<file path="src/rtl/pc_sequencer_pkg.sv">
// Shared instruction definitions for the program-counter sequencer:
// opcode encodings, instruction field positions and FSM state type.
package pc_sequencer_pkg;

    localparam int INSTR_W = 28;
    localparam int OPC_MSB = 27;
    localparam int OPC_LSB = 24;
    localparam int DST_MSB = 23;
    localparam int DST_LSB = 16;
    localparam int DST_W   = DST_MSB - DST_LSB + 1;

    typedef enum logic [3:0] {
        OP_NOP  = 4'd0,
        OP_STO  = 4'd1,
        OP_JMP  = 4'd2,
        OP_CALL = 4'd3,
        OP_RET  = 4'd4
    } opcode_t;

    typedef enum logic {
        ST_RUN   = 1'b0,
        ST_FAULT = 1'b1
    } seq_state_t;

endpackage

</file>
<file path="src/rtl/return_stack.sv">
// LIFO of return addresses; the caller must not push when full or pop
// when empty, but both are guarded here as well.
module return_stack #(
    parameter int AW    = 16,
    parameter int DEPTH = 4
) (
    input  logic          clk,
    input  logic          rst,
    input  logic          push,
    input  logic          pop,
    input  logic [AW-1:0] din,
    output logic [AW-1:0] top,
    output logic [2:0]    depth,
    output logic          full,
    output logic          empty
);

    localparam int IW = (DEPTH > 1) ? $clog2(DEPTH) : 1;

    logic [AW-1:0] mem [DEPTH];
    logic [IW-1:0] wr_idx;
    logic [IW-1:0] rd_idx;

    assign wr_idx = IW'(depth);
    assign rd_idx = IW'(depth - 3'd1);
    assign top    = mem[rd_idx];
    assign full   = (depth == 3'(DEPTH));
    assign empty  = (depth == 3'd0);

    // Storage is intentionally left unreset; only the depth counter matters.
    always_ff @(posedge clk) begin
        if (push && !full)
            mem[wr_idx] <= din;
    end

    always_ff @(posedge clk) begin
        if (rst)
            depth <= 3'd0;
        else if (push && !full)
            depth <= depth + 3'd1;
        else if (pop && !empty)
            depth <= depth - 3'd1;
    end

endmodule

</file>
<file path="src/rtl/pc_sequencer.sv">
// Program counter with zero-bubble JMP/CALL/RET/branch handling and a
// sticky FAULT state on return-stack overflow or underflow.
module pc_sequencer
    import pc_sequencer_pkg::*;
#(
    parameter int ADDR_WIDTH  = 16,
    parameter int STACK_DEPTH = 4
) (
    input  logic                  Clock,
    input  logic                  Reset,
    input  logic [INSTR_W-1:0]    iInstruction,
    input  logic                  iStall,
    input  logic                  iBranchTaken,
    input  logic [ADDR_WIDTH-1:0] iBranchTarget,
    output logic [ADDR_WIDTH-1:0] oAddress,
    output logic [2:0]            oReturnDepth,
    output logic                  oFault
);

    seq_state_t            state, next_state;
    logic [ADDR_WIDTH-1:0] pc, next_pc, pc_inc, dest, stack_top;
    logic [3:0]            opcode;
    logic                  push, pop, stack_full, stack_empty;
    logic                  unused_bits;

    assign opcode      = iInstruction[OPC_MSB:OPC_LSB];
    assign dest        = {{(ADDR_WIDTH-DST_W){1'b0}}, iInstruction[DST_MSB:DST_LSB]};
    assign pc_inc      = pc + 1'b1;
    assign unused_bits = ^iInstruction[DST_LSB-1:0];

    assign oAddress = pc;
    assign oFault   = (state == ST_FAULT);

    return_stack #(
        .AW    (ADDR_WIDTH),
        .DEPTH (STACK_DEPTH)
    ) u_stack (
        .clk   (Clock),
        .rst   (Reset),
        .push  (push),
        .pop   (pop),
        .din   (pc_inc),
        .top   (stack_top),
        .depth (oReturnDepth),
        .full  (stack_full),
        .empty (stack_empty)
    );

    always_ff @(posedge Clock) begin
        if (Reset) begin
            pc    <= '0;
            state <= ST_RUN;
        end else begin
            pc    <= next_pc;
            state <= next_state;
        end
    end

    // Control opcodes outrank the datapath branch; stall outranks everything.
    always_comb begin
        next_pc    = pc;
        next_state = state;
        push       = 1'b0;
        pop        = 1'b0;
        if (state == ST_RUN && !iStall) begin
            case (opcode)
                OP_JMP: next_pc = dest;
                OP_CALL: begin
                    if (stack_full) begin
                        next_state = ST_FAULT;
                    end else begin
                        push    = 1'b1;
                        next_pc = dest;
                    end
                end
                OP_RET: begin
                    if (stack_empty) begin
                        next_state = ST_FAULT;
                    end else begin
                        pop     = 1'b1;
                        next_pc = stack_top;
                    end
                end
                default: next_pc = iBranchTaken ? iBranchTarget : pc_inc;
            endcase
        end
    end

endmodule

</file>
<file path="config.mk">
export PLATFORM = asap7
export DESIGN_NAME = pc_sequencer
export DESIGN_NICKNAME = d
export VERILOG_FILES = /design/src/rtl/pc_sequencer_pkg.sv /design/src/rtl/return_stack.sv /design/src/rtl/pc_sequencer.sv
export SDC_FILE = /design/constraint.sdc
export NUM_CORES = 1
export LEC_CHECK = 0
export BUFFER_PORTS_ARGS = -buffer_cell BUFx4_ASAP7_75t_R
export CORE_UTILIZATION = 53
export CORNER = TC
export CTS_CLUSTER_DIAMETER = 8
export DETAILED_ROUTE_END_ITERATION = 8
export PLACE_DENSITY = 0.79
export SLEW_MARGIN = 20
export SYNTH_ARGS = -nofsm -noshare
export SYNTH_HDL_FRONTEND = slang
export SYNTH_SLANG_ARGS = --single-unit
</file>
<file path="constraint.sdc">
# times in ps, capacitances in fF
create_clock -name Clock -period 276 [get_ports Clock]
set_input_delay 55.2 -clock Clock [delete_from_list [all_inputs] [get_ports Clock]]
set_output_delay 55.2 -clock Clock [all_outputs]
set_load 0.5 [all_outputs]
</file>
After elaboration in Yosys (flattened, before gate mapping)
Memory sizes are Yosys's and may differ from the RTL's.
Index checks and enable logic that the tools add are counted.
Widths: inputs -> output; s select.
{"block": "totals", "regBits": 20, "ram_bits": 64, "input_bits": 48, "out_inout_bits": 20, "elab_cells": 44, "n_memories": 1}
{"block": "op_classes", "n_addsub": 3, "eq_ne": 8, "mux": 17, "n_bitwise": 1, "n_reduce_logical": 11}
{"memory": "u_stack.mem", "depth": 4, "word_bits": 16, "rd": 1, "rd_ports_with_merged_regs": 0, "wr": 1, "line_no": "return_stack.sv:20", "rtl": "logic [AW-1:0] mem [DEPTH];"}
{"operator": "$mux 16", "n": 3}
{"operator": "$pmux 16 s3", "n": 1}
{"operator": "$add 16x1->16 const B", "n": 1}
{"operator": "$mux 1", "n": 10}
{"operator": "$eq 4x2->1 const B", "n": 2}
{"operator": "$mux 3", "n": 2}
{"operator": "$eq 4x3->1 const B", "n": 1}
{"operator": "$ne 2x1->1 const B", "n": 2}
{"operator": "$ne 2x2->1 const B", "n": 2}
{"operator": "$reduce_and 4->1", "n": 1}
{"operator": "$reduce_bool 2->1", "n": 2}
{"operator": "$add 3x1->3 const B", "n": 1}
{"operator": "$eq 3x3->1 const B", "n": 1}
{"operator": "$logic_and 1x1->1", "n": 3}
{"operator": "$logic_not 1->1", "n": 3}
{"operator": "$logic_not 3->1", "n": 1}
{"operator": "$reduce_and 3->1", "n": 1}
{"operator": "$sub 3x1->3 const B", "n": 1}
{"operator": "$pmux 1 s2", "n": 1}
{"operator": "$not 1->1", "n": 1}

Longest topological paths before layout
{"block": "logic_depth", "ltp_word": 7, "mapped_depth": 9, "ltp_nobuf": 6}

Cells and area by module
From an unflattened synthesis, not the netlist that was laid out.
{"block": "unflattened", "cells_unflattened": 581, "hier_area_um2": 69.999}
{"module": "return_stack", "n_inst": 1, "cells_each": 385, "area_per_inst_um2": 47.035, "seq_area_each_um2": 19.537}
{"module": "pc_sequencer", "n_inst": 1, "cells_each": 196, "area_per_inst_um2": 22.964, "seq_area_each_um2": 4.957}

Least setup slack after synthesis
Ideal clock, no wire load.
{"block": "synth_timing", "kind": "input to register", "start": "input port iInstruction[24]", "end": "memory u_stack.mem[1][14]", "setup_time_ps": 18.2, "arrival_time_ps": 291.8, "t_required_ps": 257.8, "path_slack_ps": -34.1, "stages": 9, "n_path_buf": 3, "cell_sequence": "INVx1 -> OR4x1 -> BUFx2 -> OR3x1 -> OR3x1 -> BUFx3 -> BUFx3 -> NAND2x1 -> OA21x2"}
{"block": "synth_between", "elab_chain_len": 6}
{"element": "from (decl)", "line_no": "pc_sequencer.sv:11", "rtl": "input logic [INSTR_W-1:0] iInstruction,"}
{"element": "$eq 4x2->1", "line_no": "pc_sequencer.sv:66", "rtl": "case (opcode)"}
{"element": "$mux 1", "line_no": "pc_sequencer.sv:66"}
{"element": "$mux 1", "line_no": "pc_sequencer.sv:65", "rtl": "if (state == ST_RUN && !iStall) begin"}
{"element": "$logic_and 1x1->1", "line_no": "return_stack.sv:32", "rtl": "if (push && !full)"}
{"element": "$mux 1", "line_no": "return_stack.sv:32"}
{"element": "$mux 1 (not written as such)", "line_no": "return_stack.sv:33", "rtl": "mem[wr_idx] <= din;"}
{"element": "to (decl)", "line_no": "return_stack.sv:20"}
No other way between the ends.

Worst setup path after layout
{"block": "layout_timing", "start": "register pc[3] (netlist: oAddress[3])", "end": "register pc[7] (netlist: oAddress[7])"}
{"block": "layout_between", "elab_chain_len": 3}
{"element": "from (decl)", "line_no": "pc_sequencer.sv:21", "rtl": "logic [ADDR_WIDTH-1:0] pc, next_pc, pc_inc, dest, stack_top;"}
{"element": "from (signal assigned)", "line_no": "pc_sequencer.sv:54", "rtl": "pc <= next_pc;"}
{"element": "$add 16x1->16", "line_no": "pc_sequencer.sv:28", "rtl": "assign pc_inc = pc + 1'b1;"}
{"element": "$mux 16", "line_no": "pc_sequencer.sv:84", "rtl": "default: next_pc = iBranchTaken ? iBranchTarget : pc_inc;"}
{"element": "$pmux 16 s3", "line_no": "pc_sequencer.sv:66"}
No other way between the ends.
A chain may end at the register's enable or synchronous reset.

==> flow_summary.toml <==
[outcome]
status = "complete, but fails checks"
violations = "setup timing"

[final_layout]
finalNetCount = 691
layout-drive-gt1-share_pct = 45.8
final_area_um2 = 82.7
synthToLayoutAreaGrowth_pct = 26.7
antenna_cells = 0

[sta]
drv_slew = 0
finalCritPeriodShare_pct = 105
fin_crit_ps = 291
setup_violations = 45
rsz0062_at_grt = "true"
fmax_ghz = 3.44
slew_headroom_pct = 66.2
finalClockSkew_ps = 4.90
tightest_slew_ps = 108
finalWorstSetupSlack_ps = -14.7
finalHoldViolations = 0

[cts]
cts_sinks = 84
cts_buffer_depth = 2
ctsRootBufferMaster = "BUFx4"
clock_latency_ps = 64
cts-htree-levels = 3
cts_buffers = 9
path_clk_slew_ps = 28
cts_tree = "built"

[global_routing]
grt_overflow = 0
track_usage_pct = 9.84
grt_pass1_wl_um = 2170
first_global_vias = 4672
grt_max_degree = 29

[power_and_ir_drop]
p_clk_share_pct = 30.8
pwr_density_cell_nw_per_um2 = 10300
internal_power_uw = 637
p_leak_uw = 0.0928
p_sw_uw = 211
pwr-share-comb_pct = 19.7
irDropWorstVdd_mv = 7.81
power_frac_seq_pct = 49.6
switching_share_pct = 24.9

[drt]
drt_wl_total_um = 1430
drc = 0
vias = 5134
via_per_inst = 7.05
postRouteAntennaNets = 0
drt_iter0_markers = 109
dr.pass1.iters = 4
wl_per_cell_um = 1.97

[critical_path]
endpoint_kind = "flop"
critical_path.max_fanout = 6
cp_slowest_cell = "DFFHQNx1"
worstSetupPathType = "flop to flop"
crit_arrival_ps = 349
path_common_cell = "OR4x1"
path_cells = "OR4x1 -> BUFx3 -> OR4x1 -> XNOR2x2 -> AO21x1 -> AO221x1 -> OA211x2"
critPathLaunchType = "flop"
crit_path_max_incr_delay_ps = 58
required_ps = 334

[placement]
place_area_um2 = 75.6
pre_cts_slack_ps = -25.3
place_congestion = 0.551
numPortBuffers = 51
dp_hpwl_um = 945

[synth]
synth_seq_cells = 84
ys_warn_count = 1
synth_ff_type = "DFFHQNx1"
synth_comb_area_leader = "compound AO/OA/AOI/OAI gates"
async_flop_share_pct = 0
synth_adder_area_share_pct = 0
synthTopCellsByCount = "DFFHQNx1 (84), AO21x1 (66), NAND2x1 (66)"
syn_area_um2 = 65.3
synth_nets = 580
yosys.cell_types.count = 26
synth_xor_area_share_pct = 3.73
syn_area_per_cell_um2 = 0.123
synth.largest_area_cell = "DFFHQNx1"
synth_area_leaders = "DFFHQNx1 (38%), AO21x1 (8.8%), NAND2x1 (8.8%)"
seq_area_frac_synth_pct = 37.5
synth-compound-area-share_pct = 27.4
synth_top_area_share_pct = 37.5
synth.most_common_cell = "DFFHQNx1"
postSynthCellCount = 532
synth-simple-area-share_pct = 23.2

[floorplanning]
coreArea_um2 = 120
ios = 68
die_w_um = 13.1
num_rows = 40
dieArea_um2 = 172
die_h_um = 13.1
initial_core_util_pct = 54.6

[job]
maxCapViolations = 0

[worst_hold_path]
hp-class = "primary input to flop"
final timing paths:
path / from / end / slack, ps / depth (start not counted)
worst max-delay path: oAddress[3] / oAddress[7] / -15 / 7
worst min-delay path: Reset / oAddress[8] / 37 / 3
worst max register to register: oAddress[3] / oAddress[7] / -15 / 7
worst min register to register: u_stack.mem[2][7] / u_stack.mem[2][7] / 65 / 2
cell usage in the layout, fill, tap and decap left out:
master    synthesis  final
AND2x2           13     11
AND2x4            0      2
AND3x1           10     10
AND4x1           13     13
AND5x1            2      1
AND5x2            0      1
AO21x1           66     66
AO221x1           7      7
AO32x1            3      3
AOI21x1           1      1
BUFx10            0      2
BUFx12f           0      4
BUFx2            35      1
BUFx24            0      1
BUFx3             4     62
BUFx4             0     61
BUFx4f            0      6
BUFx6f            1     18
DFFHQNx1         84     83
DFFHQNx2          0      1
INVx1            50     46
INVx11            0      1
INVx2             1      3
INVx3             0      1
INVx8             0      1
NAND2x1          66     57
NAND2x2           0      9
NOR2x1           32     32
OA211x2          40     40
OA21x2           44     44
OA31x2            1      1
OAI21x1          11     11
OR2x2            13     13
OR3x1            12     11
OR3x2             0      1
OR4x1             8      8
XNOR2x1           2      2
XNOR2x2          12     12
XOR2x2            1      1
layout make-up:
class,count,area (µm²)
fillers,584,36.8
multi-input cells,357,36.3
flip-flops and latches,84,24.5
repair buffers,140,14.9
inverters,51,2.52
well taps,80,2.33
clock buffers,15,2.03
clock inverters,1,0.0729
kinds of logic (layout without fill, tap and decap cells):
group	count (synthesis)	count (layout)
compound gates	173	173
xor+xnor	15	15
buf+inv	91	207
flops	84	84
simple gates	169	169
timing repair:
action / CTS / global route
setup buffers: 8 / 19
hold endpoints to repair: 0 / 0
pin swaps: 13 / 13
gates cloned: 3 / 4
resized for setup: 21 / 24
hold buffers: 0 / 0
endpoints found under the setup margin: 31 / 62
sequential cells by signal (all words and copies together) (netlist names):
| register | cells |
|---|---|
| u_stack.depth | 3 |
| oFault | 1 |
| oAddress | 16 |
| u_stack.mem | 64 |
worst max-delay path, delay by kind of cell, from the launching register on:
kind                   cells  cell delay (ps)
flip-flops                 1               58
buffers and inverters      1               28
AND/OR/NAND/NOR            2               87
XOR/XNOR                   1               30
AO/OA/AOI/OAI              3               81
layer usage:
layer  vias up  track usage, %  wire (µm)
M7           -               0          0
M3         319            19.6        704
M4          36            2.06        156
M6           0               0          0
M2        2749            23.5        534
M1        2030               -          -
M5           0            2.98         37
power by group through the flow:
stage	Sequential (µW)	Clock, µW	Combinational (µW)
final	420	261	167
after global routing	422	274	174
after CTS	420	261	163
after detailed placement	435	0	159
after global placement	435	0	157
after floorplan	436	0	109
through the flow:
| stage | utilization (%) | setup TNS (ps) | power [µW] | instances | hold WS [ps] |
|---|---|---|---|---|---|
| floorplan | - | -323 | 545 | 532 | 62.6 |
| global placement | 63.2 | -551 | 591 | 678 | 64.5 |
| detailed placement | 63.2 | -633 | 594 | 678 | 64.9 |
| CTS | 66.4 | -176 | 844 | 705 | 34.8 |
| global route | 69.2 | -617 | 870 | 728 | 35.5 |
| finish | 69.2 | -342 | 848 | 728 | 36.8 |
Note: power is estimated with default switching activity, not from simulation.
